File: config.mk
export PLATFORM = asap7
export DESIGN_NAME = keypad_scan
export DESIGN_NICKNAME = d
export VERILOG_FILES = /design/src/rtl/keypad_scan.sv
export SDC_FILE = /design/constraint.sdc
export NUM_CORES = 1
export LEC_CHECK = 0
export ABC_AREA = 1
export BUFFER_PORTS_ARGS = -buffer_cell BUFx2_ASAP7_75t_R
export CORE_MARGIN = 1.2
export CORE_UTILIZATION = 45
export CORNER = TC
export CTS_BUF_LIST = BUFx4_ASAP7_75t_R BUFx8_ASAP7_75t_R BUFx16f_ASAP7_75t_R
export CTS_CLUSTER_DIAMETER = 5
export CTS_CLUSTER_SIZE = 8
export DETAILED_ROUTE_END_ITERATION = 12
export PLACE_DENSITY = 0.65
export RECOVER_POWER = 100
export SLEW_MARGIN = 0
export SYNTH_ARGS = -nofsm -noshare
export SYNTH_HDL_FRONTEND = slang
export SYNTH_SLANG_ARGS = --single-unit
export TNS_END_PERCENT = 20
File: constraint.sdc
# times in ps, capacitances in fF
create_clock -name clk -period 281 [get_ports clk]
set_input_delay 14.05 -clock clk [delete_from_list [all_inputs] [get_ports clk]]
set_output_delay 14.05 -clock clk [all_outputs]
set_load 2 [all_outputs]
File: src/rtl/keypad_scan.sv
// -----------------------------------------------------------------------------
// keypad_scan
//
// Purpose:
//   Scans a 4x4 active-low matrix keypad. One row is driven low at a time and
//   rotates on every scan tick while no key is seen. A candidate key is
//   debounced over DEB_TICKS consecutive scan-tick samples before it is
//   accepted. A release is debounced the same way before the key is dropped.
//
// Parameters:
//   SCAN_DIV   clk cycles per scan tick (2 .. 2**20)
//   DEB_TICKS  consecutive matching tick samples to accept press/release (1..15)
//
// Ports:
//   clk        system clock, all logic on the rising edge
//   rst_n      asynchronous active-low reset
//   col[3:0]   keypad column lines, active-low, pulled up externally
//   row[3:0]   keypad row drive, active-low, exactly one bit low
//   onehot     held key as a one-hot vector (row*4 + col), 0 = no key
//   key_code   binary index of the last accepted key, kept after release
//   key_valid  one-cycle pulse when a press is accepted
//
// Build option:
//   KEYPAD_GHOST_REJECT_EN  when defined, a sample with two or more columns
//                           low on the driven row counts as "no key" while
//                           scanning and as a mismatch while debouncing a
//                           press. When undefined, the lowest low column wins.
// -----------------------------------------------------------------------------
module keypad_scan #(
    parameter int unsigned SCAN_DIV  = 50000,
    parameter int unsigned DEB_TICKS = 4
) (
    input  logic        clk,
    input  logic        rst_n,
    input  logic [3:0]  col,
    output logic [3:0]  row,
    output logic [15:0] onehot,
    output logic [3:0]  key_code,
    output logic        key_valid
);

    localparam int unsigned DIV_W = (SCAN_DIV > 1) ? $clog2(SCAN_DIV) : 1;
    localparam logic [DIV_W-1:0] DIV_LAST = DIV_W'(SCAN_DIV - 1);
    localparam logic [3:0] DEB_LAST = 4'(DEB_TICKS);
    localparam logic [3:0] ROW_FIRST = 4'b1110;

    typedef enum logic [1:0] {
        ST_SCAN        = 2'd0,
        ST_DEB_PRESS   = 2'd1,
        ST_PRESSED     = 2'd2,
        ST_DEB_RELEASE = 2'd3
    } state_t;

    // -------------------------------------------------------------------------
    // Helper functions
    // -------------------------------------------------------------------------

    // Decode the active-low column sample into {hit, column index}.
    function automatic logic [2:0] decode_cols(input logic [3:0] col_low);
        logic [2:0] res;
        res = 3'b000;
`ifdef KEYPAD_GHOST_REJECT_EN
        // Only a single low column is a usable key; anything else is ghosting.
        case (col_low)
            4'b0001: res = 3'b100;
            4'b0010: res = 3'b101;
            4'b0100: res = 3'b110;
            4'b1000: res = 3'b111;
            default: res = 3'b000;
        endcase
`else
        // Lowest-numbered low column wins.
        if (col_low[0]) begin
            res = 3'b100;
        end else if (col_low[1]) begin
            res = 3'b101;
        end else if (col_low[2]) begin
            res = 3'b110;
        end else if (col_low[3]) begin
            res = 3'b111;
        end else begin
            res = 3'b000;
        end
`endif
        return res;
    endfunction

    // Row index of the currently driven (low) row.
    function automatic logic [1:0] row_index(input logic [3:0] r);
        logic [1:0] idx;
        case (r)
            4'b1110: idx = 2'd0;
            4'b1101: idx = 2'd1;
            4'b1011: idx = 2'd2;
            4'b0111: idx = 2'd3;
            default: idx = 2'd0;
        endcase
        return idx;
    endfunction

    // Next row pattern; any corrupted pattern recovers to the first row.
    function automatic logic [3:0] rotate_row(input logic [3:0] r);
        logic [3:0] nxt;
        case (r)
            4'b1110: nxt = 4'b1101;
            4'b1101: nxt = 4'b1011;
            4'b1011: nxt = 4'b0111;
            4'b0111: nxt = 4'b1110;
            default: nxt = ROW_FIRST;
        endcase
        return nxt;
    endfunction

    // -------------------------------------------------------------------------
    // Storage
    // -------------------------------------------------------------------------
    logic [3:0]       col_meta_q;
    logic [3:0]       col_sync_q;
    logic [DIV_W-1:0] div_q;
    state_t           state_q, state_d;
    logic [3:0]       row_q, row_d;
    logic [3:0]       cnt_q, cnt_d;
    logic [1:0]       key_row_q, key_row_d;
    logic [1:0]       key_col_q, key_col_d;
    logic [15:0]      onehot_q, onehot_d;
    logic [3:0]       key_code_q, key_code_d;
    logic             key_valid_q, key_valid_d;

    // -------------------------------------------------------------------------
    // Derived combinational signals
    // -------------------------------------------------------------------------
    logic             tick_s;
    logic [2:0]       dec_s;
    logic             hit_s;
    logic [1:0]       hit_col_s;
    logic [1:0]       cur_row_s;
    logic             match_s;
    logic             key_up_s;
    logic [3:0]       cnt_inc_s;
    logic             cnt_done_s;

    assign tick_s     = (div_q == DIV_LAST);
    assign dec_s      = decode_cols(~col_sync_q);
    assign hit_s      = dec_s[2];
    assign hit_col_s  = dec_s[1:0];
    assign cur_row_s  = row_index(row_q);
    // Row is frozen while debouncing, so only the column needs comparing.
    assign match_s    = hit_s && (hit_col_s == key_col_q);
    assign key_up_s   = col_sync_q[key_col_q];
    // Saturating increment: never wraps past DEB_TICKS.
    assign cnt_inc_s  = (cnt_q >= DEB_LAST) ? DEB_LAST : (cnt_q + 4'd1);
    assign cnt_done_s = (cnt_inc_s == DEB_LAST);

    // Column synchronizer and free-running scan-tick divider.
    always_ff @(posedge clk or negedge rst_n) begin
        if (!rst_n) begin
            col_meta_q <= 4'b1111;
            col_sync_q <= 4'b1111;
            div_q      <= '0;
        end else begin
            col_meta_q <= col;
            col_sync_q <= col_meta_q;
            if (div_q >= DIV_LAST) begin
                div_q <= '0;
            end else begin
                div_q <= div_q + DIV_W'(1);
            end
        end
    end

    // FSM state register.
    always_ff @(posedge clk or negedge rst_n) begin
        if (!rst_n) begin
            state_q <= ST_SCAN;
        end else begin
            state_q <= state_d;
        end
    end

    // FSM next-state logic; all decisions happen on scan ticks.
    always_comb begin
        state_d = state_q;
        if (tick_s) begin
            case (state_q)
                ST_SCAN: begin
                    if (hit_s) begin
                        state_d = ST_DEB_PRESS;
                    end else begin
                        state_d = ST_SCAN;
                    end
                end
                ST_DEB_PRESS: begin
                    if (!match_s) begin
                        state_d = ST_SCAN;
                    end else if (cnt_done_s) begin
                        state_d = ST_PRESSED;
                    end else begin
                        state_d = ST_DEB_PRESS;
                    end
                end
                ST_PRESSED: begin
                    // Other columns going low are ignored while a key is held.
                    if (key_up_s) begin
                        state_d = ST_DEB_RELEASE;
                    end else begin
                        state_d = ST_PRESSED;
                    end
                end
                ST_DEB_RELEASE: begin
                    if (!key_up_s) begin
                        state_d = ST_PRESSED;
                    end else if (cnt_done_s) begin
                        state_d = ST_SCAN;
                    end else begin
                        state_d = ST_DEB_RELEASE;
                    end
                end
                default: begin
                    state_d = ST_SCAN;
                end
            endcase
        end else begin
            state_d = state_q;
        end
    end

    // FSM output logic: next values for the row drive, debounce counter,
    // latched key and the registered key outputs.
    always_comb begin
        row_d       = row_q;
        cnt_d       = cnt_q;
        key_row_d   = key_row_q;
        key_col_d   = key_col_q;
        onehot_d    = onehot_q;
        key_code_d  = key_code_q;
        key_valid_d = 1'b0;
        case (state_q)
            ST_SCAN: begin
                if (!tick_s) begin
                    cnt_d = cnt_q;
                end else if (hit_s) begin
                    // Freeze the row and latch the candidate key.
                    key_row_d = cur_row_s;
                    key_col_d = hit_col_s;
                    cnt_d     = 4'd0;
                end else begin
                    row_d = rotate_row(row_q);
                    cnt_d = 4'd0;
                end
            end
            ST_DEB_PRESS: begin
                if (!tick_s) begin
                    cnt_d = cnt_q;
                end else if (!match_s) begin
                    cnt_d = 4'd0;
                end else if (cnt_done_s) begin
                    // Acceptance: onehot, key_code and key_valid move together.
                    cnt_d       = cnt_inc_s;
                    onehot_d    = 16'h0001 << {key_row_q, key_col_q};
                    key_code_d  = {key_row_q, key_col_q};
                    key_valid_d = 1'b1;
                end else begin
                    cnt_d = cnt_inc_s;
                end
            end
            ST_PRESSED: begin
                if (tick_s && key_up_s) begin
                    cnt_d = 4'd0;
                end else begin
                    cnt_d = cnt_q;
                end
            end
            ST_DEB_RELEASE: begin
                if (!tick_s) begin
                    cnt_d = cnt_q;
                end else if (!key_up_s) begin
                    cnt_d = 4'd0;
                end else if (cnt_done_s) begin
                    cnt_d    = cnt_inc_s;
                    onehot_d = 16'h0000;
                end else begin
                    cnt_d = cnt_inc_s;
                end
            end
            default: begin
                row_d    = ROW_FIRST;
                cnt_d    = 4'd0;
                onehot_d = 16'h0000;
            end
        endcase
    end

    // Datapath and output registers.
    always_ff @(posedge clk or negedge rst_n) begin
        if (!rst_n) begin
            row_q       <= ROW_FIRST;
            cnt_q       <= 4'd0;
            key_row_q   <= 2'd0;
            key_col_q   <= 2'd0;
            onehot_q    <= 16'h0000;
            key_code_q  <= 4'h0;
            key_valid_q <= 1'b0;
        end else begin
            row_q       <= row_d;
            cnt_q       <= cnt_d;
            key_row_q   <= key_row_d;
            key_col_q   <= key_col_d;
            onehot_q    <= onehot_d;
            key_code_q  <= key_code_d;
            key_valid_q <= key_valid_d;
        end
    end

    assign row       = row_q;
    assign onehot    = onehot_q;
    assign key_code  = key_code_q;
    assign key_valid = key_valid_q;

endmodule

==> results of run 1 <==
## how the worst min path moves through the flow
stage | from | endpoint | slack [ps] | cells after the start
2_1_floorplan | rst_n | col_meta_q[0] | -13 | 0
3_3_place_gp | col[3] | col_meta_q[3] | 19 | 1
3_5_place_dp | col[3] | col_meta_q[3] | 20 | 1
4_1_cts | col[1] | col_meta_q[1] | 1 | 4
5_1_grt | col[1] | col_meta_q[1] | 0.9 | 4
6_report | col[1] | col_meta_q[1] | 5 | 4
## worst min-delay path, cell delays in order
cell and delay, ps:
BUFx2 15, BUFx2 17, BUFx2 17, BUFx2 17
## layer usage
layer / up-vias / part of all wire (%) / GRT usage (%)
M3: 135 / 50 / 13.0
M4: 25 / 6.6 / 1.76
M7: - / 0 / 0
M5: 0 / 3.2 / 2.78
M2: 1983 / 40 / 14.5
M1: 1469 / - / -
M6: 0 / 0 / 0
## area by class of cell
type | count | area share (%)
Multi-Input combinational cell | 248 | 41.9
Clock buffer | 13 | 2.22
Tie cell | 58 | 3.82
Sequential cell | 58 | 33.1
Timing Repair Buffer | 86 | 10.8
Inverter | 69 | 4.67
Tap cell | 80 | 3.51
## where the power goes
group | switching, W | internal (W) | total, W | leakage [nW]
combinational | 0.0000179 | 0.00000680 | 0.0000247 | 43.5
clock | 0.0000811 | 0.0000934 | 0.000174 | 1.79
sequential | 0.000000977 | 0.000145 | 0.000146 | 8.66
total | 0.0000999 | 0.000245 | 0.000345 | 54.0
## what timing repair did
action | CTS | global route
hold buffers | 15 | 0
setup endpoints to repair | 0 | 23
gates resized for setup | 0 | 4
endpoints found under the hold margin | 16 | 0
setup buffers | 0 | 8
## logic make-up (layout without fill, tap and decap cells)
kind of cell	Yosys count	in the layout	share of synthesized area, %
compound gates	76	76	16.2
simple gates	171	171	34.3
buf+inv	84	168	8.96
xor+xnor	1	1	0.293
flops	58	58	40.2
other cells	1	58	0.0800
## cell usage in the layout (no fill, tap or decap), types with 3 or more instances in the layout
cell / instances
NAND2x1: 36
NAND2x2: 21
NOR2x2: 3
INVx1: 65
BUFx4: 11
OR3x1: 4
AOI211x1: 3
AOI21x1: 15
AND4x1: 17
OAI21x1: 49
TIEHIx1: 58
NOR2x1: 37
BUFx6f: 5
AO21x1: 7
INVx2: 3
BUFx3: 31
AND2x2: 9
BUFx2: 48
NAND3x1: 24
DFFASRHQNx1: 58
AND3x1: 16
## flip-flops by register name (all words and copies together) (netlist names)
signal / count
onehot: 16
key_valid: 1
key_row_q: 2
state_q: 2
key_code: 4
col_meta_q: 4
row: 4
key_col_q: 2
cnt_q: 3
div_q: 16
col_sync_q: 4
## through the flow
| stage | power (W) | cells | instance area (um^2) |
|---|---|---|---|
| after floorplan | 0.000163 | 448 | 57.3 |
| after global placement | 0.000171 | 576 | 63.2 |
| after detailed placement | 0.000171 | 576 | 63.2 |
| after CTS | 0.000349 | 604 | 65.7 |
| after global routing | 0.000359 | 612 | 66.5 |
| final | 0.000345 | 612 | 66.5 |
==> reports/results.ini, run 1 <==
[clocking]
clkTransAtPathRegs_ps=20
cts_tree=done
cts_buffer_depth=2
cts-root-buf=BUFx4
cts_sinks=58
htree_num_levels=3
insertion_delay_ps=61
numCtsBuffers=9

[sta]
finClkSkew_ps=3.87
tightest_slew_ps=207
finalCritPeriodShare_pct=97.0
relSlewSlack_pct=35.2
drv_slew=0
setup-tns-final_ps=0
setup-violations-final=0
min_period_ps=273
hold_viol=0
rsz0062_at_grt=no
clock.fmax_mhz=3670
holdWs_ps=4.55
layout_setup_ws_ps=8.36

[synthesis]
synth.top_cell.area_share_pct=40.2
async_flop_share_pct=100
syn_area_per_cell_um2=0.140
synth.yosys.seq_area_share_pct=40.2
synth_cells=391
synth_most_common_cell=INVx1
yosysTopAreaCell=DFFASRHQNx1
synth_ff_type=DFFASRHQNx1
synth_warnings=1
yosys-top-cells-count=INVx1 (66), DFFASRHQNx1 (58), OAI21x1 (49)
ys_types=28
synth-seq-cells=58
syn_area_um2=54.7
synth.area.top_cells=DFFASRHQNx1 (40%), OAI21x1 (10%), NAND3x1 (7.0%)

[worst_setup_path]
crit_family=simple AND/OR/NAND/NOR gates
r2r-end=onehot[13]
rr_worst_depth=9
path_depth=9
crit_slowest_cell=DFFASRHQNx1
cp_cell_sequence=NOR2x1 > INVx2 > OAI21x1 > NAND2x1 > NOR2x1 > AOI21x1 > BUFx4f > OAI21x1 > NAND2x2
required_ps=324
r2r_start=col_sync_q[1]
crit_path_end_kind=register
path_class=register to register
start_kind=register
path_buf_inv=2
crit_end=onehot[13]
crit_fanout=8
worstPathArrival_ps=316
cp-startpoint=col_sync_q[1]
rrSetupSlack_ps=8
max_stage_delay_ps=67

[cells_and_area]
nNetsFinal=536
diodes=0
layout-drive-gt1-share_pct=26.3
ff_latch_area_um2=22.0
fin_util_pct=56.1
synthToLayoutAreaGrowth_pct=21.6
fillers=664
multiInputGateArea_um2=27.9

[routing]
vias_per_cell=5.90
drt_iter0_markers=55
wl_m4_um=60
wl_per_cell_um=1.48
m2Wirelength_um=361
wl_m3_um=455
routed-via-count=3612
drtAntennaViolNets=0
first_pass_iters=3
drt-total-wl_um=906
drc=0

[global_routing]
grtUsageTotal_pct=6.51
grt_max_degree=47
grt_pass1_vias=3408
grt_pass1_wl_um=1520
grt_overflow=0

[place]
dp_slack_ps=3.52
port_buffers=30
gp_congestion=0.528
hpwl_um=693

[floorplan]
initial_core_util_pct=46.2
die_w_um=13.4
dieArea_um2=180
num_io_pins=31
die_h_um=13.4
coreArea_um2=118
num_rows=40

[flow_run]
cap_violations=0

[pwr]
power_leakage_nw=54.0
power_density_nw_per_um2=5190
ir_worst_vdd_mv=2.37

[outcome]
status=completed

[worst_hold_path]
hold_path_class=input port to register

Power figures use the tool's default switching activity.
==> run 2: changes to the inputs <==
ABC_AREA = 0   (was 1)
PLACE_DENSITY = 0.66   (was 0.65)
==> reports/results.ini, run 2 <==
[global_routing]
grt_pass1_wl_um=1290  ; was 1520 um
grtUsageTotal_pct=6.60  ; was 6.51%
grt_pass1_vias=2883  ; was 3,408
grt_overflow=0  ; unchanged
grt_max_degree=44  ; was 47

[synthesis]
synth_most_common_cell=DFFASRHQNx1  ; was INVx1
synth_warnings=1  ; unchanged
syn_area_per_cell_um2=0.143  ; was 0.140 um^2
yosys-top-cells-count=DFFASRHQNx1 (58), INVx1 (50), AO21x1 (28)  ; was INVx1 (66), DFFASRHQNx1 (58), OAI21x1 (49)
yosysTopAreaCell=DFFASRHQNx1  ; unchanged
synth.top_cell.area_share_pct=52.2  ; was 40.2%
synth_cells=295  ; was 391
syn_area_um2=42.1  ; was 54.7 um^2
synth_ff_type=DFFASRHQNx1  ; unchanged
async_flop_share_pct=100  ; unchanged
synth.yosys.seq_area_share_pct=52.2  ; was 40.2%
synth.area.top_cells=DFFASRHQNx1 (52%), AO21x1 (5.8%), INVx1 (5.2%)  ; was DFFASRHQNx1 (40%), OAI21x1 (10%), NAND3x1 (7.0%)
ys_types=25  ; was 28
synth-seq-cells=58  ; unchanged

[clocking]
cts_sinks=58  ; unchanged
cts-root-buf=BUFx4  ; unchanged
cts_buffer_depth=2  ; unchanged
clkTransAtPathRegs_ps=20  ; about the same
numCtsBuffers=9  ; unchanged
htree_num_levels=3  ; unchanged
cts_tree=done  ; unchanged
insertion_delay_ps=60  ; was 61 ps

[sta]
layout_setup_ws_ps=-31.6  ; was 8.36 ps
setup-violations-final=31  ; was 0
tightest_slew_ps=187  ; was 207 ps
clock.fmax_mhz=3200  ; was 3670 MHz
holdWs_ps=3.96  ; was 4.55 ps
finalCritPeriodShare_pct=111  ; was 97.0%
min_period_ps=313  ; was 273 ps
finClkSkew_ps=3.79  ; was 3.87 ps
rsz0062_at_grt=yes  ; was no
hold_viol=0  ; unchanged
relSlewSlack_pct=41.5  ; was 35.2%
drv_slew=0  ; unchanged
setup-tns-final_ps=-585  ; was 0 ps

[cells_and_area]
final_cell_mix=DFFASRHQNx1 (58), TIEHIx1 (58), INVx1 (50)  ; was INVx1 (65), DFFASRHQNx1 (58), TIEHIx1 (58)
synthToLayoutAreaGrowth_pct=36.1  ; was 21.6%
fillers=504  ; was 664
nNetsFinal=462  ; was 536
diodes=0  ; unchanged
final_area_um2=57.4  ; was 66.5 um^2
layout-drive-gt1-share_pct=36.5  ; was 26.3%

[worst_setup_path]
start_kind=register  ; unchanged
cpMostUsedCell=AO21x1
crit_path_end_kind=register  ; unchanged
path_class=register to register  ; unchanged
crit_fanout=6  ; was 8
worstPathArrival_ps=354  ; was 316 ps
required_ps=323  ; was 324 ps
path_buf_inv=1  ; was 2
cp_cell_sequence=NOR2x1 > AO21x1 > AND4x1 > AO32x1 > BUFx6f > AND5x1 > AO21x1  ; was NOR2x1 > INVx2 > OAI21x1 > NAND2x1 > NOR2x1 > AOI21x1 > BUFx4f > OAI21x1 > NAND2x2
max_stage_delay_ps=73  ; was 67 ps
crit_slowest_cell=DFFASRHQNx1  ; unchanged
crit_family=simple AND/OR/NAND/NOR gates  ; unchanged

[pwr]
switchingPower_w=0.000101  ; was 0.0000999 W
swShare_pct=28.4  ; was 28.9%
ir_worst_vdd_mv=2.37  ; about the same
power_density_nw_per_um2=6190  ; was 5190 nW/um^2
p_seq_share_pct=41.2  ; was 42.3%
p_clk_share_pct=52.4  ; was 50.5%
pwr-share-comb_pct=6.5  ; was 7.2%
power_leakage_nw=49.9  ; was 54.0 nW
internal-power_w=0.000254  ; was 0.000245 W

[routing]
wl_m4_um=57  ; was 60 um
first_pass_iters=4  ; was 3
drt-total-wl_um=783  ; was 906 um
drc=0  ; unchanged
wl_m3_um=400  ; was 455 um
vias_per_cell=5.99  ; was 5.90
routed-via-count=3173  ; was 3,612
drt_iter0_markers=53  ; was 55
wl_per_cell_um=1.48  ; about the same
m2Wirelength_um=301  ; was 361 um
drtAntennaViolNets=0  ; unchanged

[outcome]
status=finished, violations left  ; was completed
violations=setup timing

[place]
hpwl_um=564  ; was 693 um
port_buffers=30  ; unchanged
dp_slack_ps=-28.0  ; was 3.52 ps
gp_congestion=0.597  ; was 0.528
place_area_um2=52.5  ; was 63.2 um^2

[floorplan]
die_h_um=12.1  ; was 13.4 um
die_w_um=12.1  ; was 13.4 um
coreArea_um2=90.8  ; was 118 um^2
num_io_pins=31  ; unchanged
initial_core_util_pct=46.4  ; was 46.2%
num_rows=35  ; was 40
dieArea_um2=146  ; was 180 um^2

[flow_run]
cap_violations=0  ; unchanged

[worst_hold_path]
hold_path_class=input port to register  ; unchanged

[run 2: area by class of cell]
| cell class | count | area (um^2) | share of cell area [%] |
|---|---|---|---|
| tie | 58 | 2.54 | 4.42 |
| inverter | 50 | 2.19 | 3.81 |
| clock inverter | 2 | 0.131 | 0.229 |
| tap | 70 | 2.04 | 3.56 |
| clock buffer | 13 | 1.55 | 2.69 |
| multi-input combinational | 178 | 18.6 | 32.5 |
| sequential | 58 | 22.0 | 38.3 |
| timing repair buffer | 101 | 8.30 | 14.5 |
[run 2: worst paths after layout]
path                          startpoint       endpoint  slack (ps)  depth (start not counted)
max                        col_sync_q[0]      onehot[8]         -32                          7
min in group asynchronous          rst_n     state_q[0]          10                          4
min reg2reg                col_meta_q[0]  col_sync_q[0]          46                          1
max reg2reg                col_sync_q[0]      onehot[8]         -32                          7
max in group asynchronous          rst_n       div_q[1]         205                          4
min                               col[2]  col_meta_q[2]           4                          4
[run 2: what timing repair did]
| item | 4_1_cts | 5_1_grt |
|---|---|---|
| hold buffers | 15 | 0 |
| endpoints found under the hold margin | 19 | 0 |
| pin swaps | 15 | 22 |
| setup buffers | 1 | 7 |
| gates resized for setup | 8 | 7 |
| gates cloned | 1 | 4 |
| endpoints found under the setup margin | 37 | 32 |
[run 2: stage by stage]
| step | total power [W] | utilization, % | std cells |
|---|---|---|---|
| floorplan | 0.000160 | - | 352 |
| global placement | 0.000169 | 57.8 | 487 |
| detailed placement | 0.000169 | 57.8 | 487 |
| CTS | 0.000356 | 61.7 | 519 |
| global route | 0.000369 | 63.1 | 530 |
| finish | 0.000355 | 63.1 | 530 |
[run 2: routing by layer]
metal  GRT usage (%)  part of all wire (%)
M7                 0                     0
M6                 0                     0
M5              2.61                   3.1
M4              2.04                   7.3
M3              13.1                    51
M2              14.6                    38
[run 2: power groups by stage]
stage            logic, W  registers, W  clock network, W
2_1_floorplan  0.00000989      0.000151                 0
3_3_place_gp    0.0000181      0.000151                 0
3_5_place_dp    0.0000183      0.000151                 0
4_1_cts         0.0000219      0.000146          0.000188
5_1_grt         0.0000247      0.000146          0.000198
6_report        0.0000230      0.000146          0.000186
[run 2: cell families after synthesis]
kind of cell              synth area share [%]
and+or+nand+nor                           25.8
other                                    0.104
buffers and inverters                     6.92
DFF                                       52.2
xor gates and xnor gates                  2.28
AOI/OAI and AO/OA                         12.7
[run 2: worst min-delay path, stage by stage]
cell and delay [ps]:
BUFx2 15, BUFx2 17, BUFx2 17, BUFx2 17
==> run 3: changes to the inputs <==
CORE_UTILIZATION = 53   (was 45)
PLACE_DENSITY = 0.81   (was 0.66)
REMOVE_ABC_BUFFERS = 1   (was not set)
==> reports/results.ini, run 3 (same netlist as run 2, synthesis figures left out) <==
[outcome]
status=finished, violations left  ; unchanged
violations=setup timing  ; unchanged

[place]
place_area_um2=52.2  ; was 52.5 um^2
port_buffers=30  ; unchanged
hpwl_um=574  ; was 564 um
gp_congestion=0.536  ; was 0.597

[worst_setup_path]
r2r-end=div_q[14]  ; was onehot[8]
start_kind=register  ; unchanged
worstPathArrival_ps=354  ; about the same
rr_worst_depth=6  ; was 7
crit_path_end_kind=register  ; unchanged
crit_slowest_cell=DFFASRHQNx1  ; unchanged
path_buf_inv=0  ; was 1
crit_family=simple AND/OR/NAND/NOR gates  ; unchanged
path_class=register to register  ; unchanged
max_stage_delay_ps=67  ; was 73 ps
rrSetupSlack_ps=-29  ; was -32 ps
r2r_start=div_q[1]  ; was col_sync_q[0]
cp_cell_sequence=OR5x1 > OR5x1 > OR3x1 > OR3x1 > XOR2x2 > AND2x2  ; was NOR2x1 > AO21x1 > AND4x1 > AO32x1 > BUFx6f > AND5x1 > AO21x1
crit_fanout=3  ; was 6
required_ps=325  ; was 323 ps

[clocking]
cts-root-buf=BUFx4  ; unchanged
htree_num_levels=3  ; unchanged
cts_tree=done  ; unchanged
cts_sinks=58  ; unchanged
numCtsBuffers=9  ; unchanged
clkTransAtPathRegs_ps=20  ; about the same
cts_buffer_depth=2  ; unchanged
insertion_delay_ps=61  ; was 60 ps

[sta]
setup-violations-final=35  ; was 31
holdWs_ps=2.65  ; was 3.96 ps
finClkSkew_ps=4.10  ; was 3.79 ps
layout_setup_ws_ps=-29.3  ; was -31.6 ps
relSlewSlack_pct=72.1  ; was 41.5%
drv_slew=0  ; unchanged
finalCritPeriodShare_pct=110  ; was 111%
min_period_ps=310  ; was 313 ps
tightest_slew_ps=89.3  ; was 187 ps
clock.fmax_mhz=3220  ; was 3200 MHz
hold_viol=0  ; unchanged
rsz0062_at_grt=yes  ; unchanged

[routing]
wl_per_cell_um=1.50  ; was 1.48 um
m2Wirelength_um=256  ; was 301 um
routed-via-count=3195  ; was 3,173
first_pass_iters=5  ; was 4
wl_m4_um=88  ; was 57 um
drc=0  ; unchanged
drt-total-wl_um=780  ; was 783 um
vias_per_cell=6.16  ; was 5.99
wl_m3_um=411  ; was 400 um
drt_iter0_markers=157  ; was 53
drtAntennaViolNets=0  ; unchanged

[global_routing]
grt_max_degree=18  ; was 44
grt_pass1_wl_um=1320  ; was 1290 um
grt_overflow=0  ; unchanged
grt_pass1_vias=2991  ; was 2,883
grtUsageTotal_pct=8.03  ; was 6.60%

[cells_and_area]
final_cell_mix=DFFASRHQNx1 (58), TIEHIx1 (58), INVx1 (50), BUFx2 (50), BUFx3 (43)  ; was DFFASRHQNx1 (58), TIEHIx1 (58), INVx1 (50)
multiInputGateArea_um2=18.1  ; was 18.6 um^2
ff_latch_area_um2=22.0  ; unchanged
diodes=0  ; unchanged
layout-drive-gt1-share_pct=34.9  ; was 36.5%
fillers=391  ; was 504
fin_util_pct=73.4  ; was 63.1%
nNetsFinal=456  ; was 462
synthToLayoutAreaGrowth_pct=33.4  ; was 36.1%
final_area_um2=56.2  ; was 57.4 um^2

[worst_hold_path]
hold_path_class=input port to async pin  ; was input port to register

[floorplan]
die_w_um=11.3  ; was 12.1 um
dieArea_um2=128  ; was 146 um^2
coreArea_um2=76.5  ; was 90.8 um^2
num_io_pins=31  ; unchanged
initial_core_util_pct=55.1  ; was 46.4%
num_rows=32  ; was 35
die_h_um=11.3  ; was 12.1 um

[pwr]
ir_worst_vdd_mv=2.15  ; was 2.37 mV
power_density_nw_per_um2=6090  ; was 6190 nW/um^2
power_leakage_nw=48.3  ; was 49.9 nW
p_total_w=0.000342  ; was 0.000355 W

[flow_run]
cap_violations=0  ; unchanged

==> run 3: cell types whose count changed in the layout (fill, tap and decap cells not counted), sizes merged <==
| cell | change |
|---|---|
| INV | +3 |
| NAND2 | -2 |
| BUF | -6 |
==> run 3: cell type report <==
type | count | area share (%)
Multi-Input combinational cell | 176 | 32.2
Clock inverter | 5 | 0.623
Inverter | 50 | 3.89
Sequential cell | 58 | 39.1
Clock buffer | 11 | 2.13
Timing Repair Buffer | 97 | 14.2
Tie cell | 58 | 4.51
Tap cell | 64 | 3.32
==> run 3: power breakdown <==
group          internal, W   total, W  switching, W
clock network    0.0000815   0.000173     0.0000910
registers         0.000145   0.000146    0.00000102
logic           0.00000841  0.0000240     0.0000156
==> run 3: metrics by stage <==
stage / cells / TNS (ps) / worst slack (ps)
6_report: 519 / -615 / -29.3
5_1_grt: 519 / -863 / -35.3
4_1_cts: 515 / -466 / -27.0
3_5_place_dp: 482 / -557 / -32.0
3_3_place_gp: 482 / -428 / -28.9
2_1_floorplan: 342 / -1958 / -90.3
==> run 3: repair_timing <==
action	in CTS	in global routing
gates resized for setup	4	6
pin swaps	33	11
cloned	0	1
setup buffers	2	3
hold buffers	15	0
setup endpoints to repair	36	39
hold endpoints to repair	27	0
==> run 3: worst min-delay path: cells and delay by family <==
family | cells | cell delay [ps]
buffers and inverters | 3 | 69
==> run 3: worst max path at each step <==
stage | startpoint | to | depth (start not counted)
after floorplan | key_col_q[1] | onehot[0] | 5
after global placement | div_q[0] | div_q[14] | 6
after detailed placement | div_q[0] | div_q[14] | 6
after CTS | div_q[1] | row[0] | 7
after global routing | div_q[1] | div_q[14] | 6
final | div_q[1] | div_q[14] | 6
==> run 3: metal layers <==
layer  part of all wire (%)  up-vias  track usage (%)
M6                        0        0                0
M1                        -     1252                -
M3                       53      213             17.1
M2                       33     1707             16.5
M4                       11       23             2.62
M7                        0        -                0
M5                      2.9        0             2.94
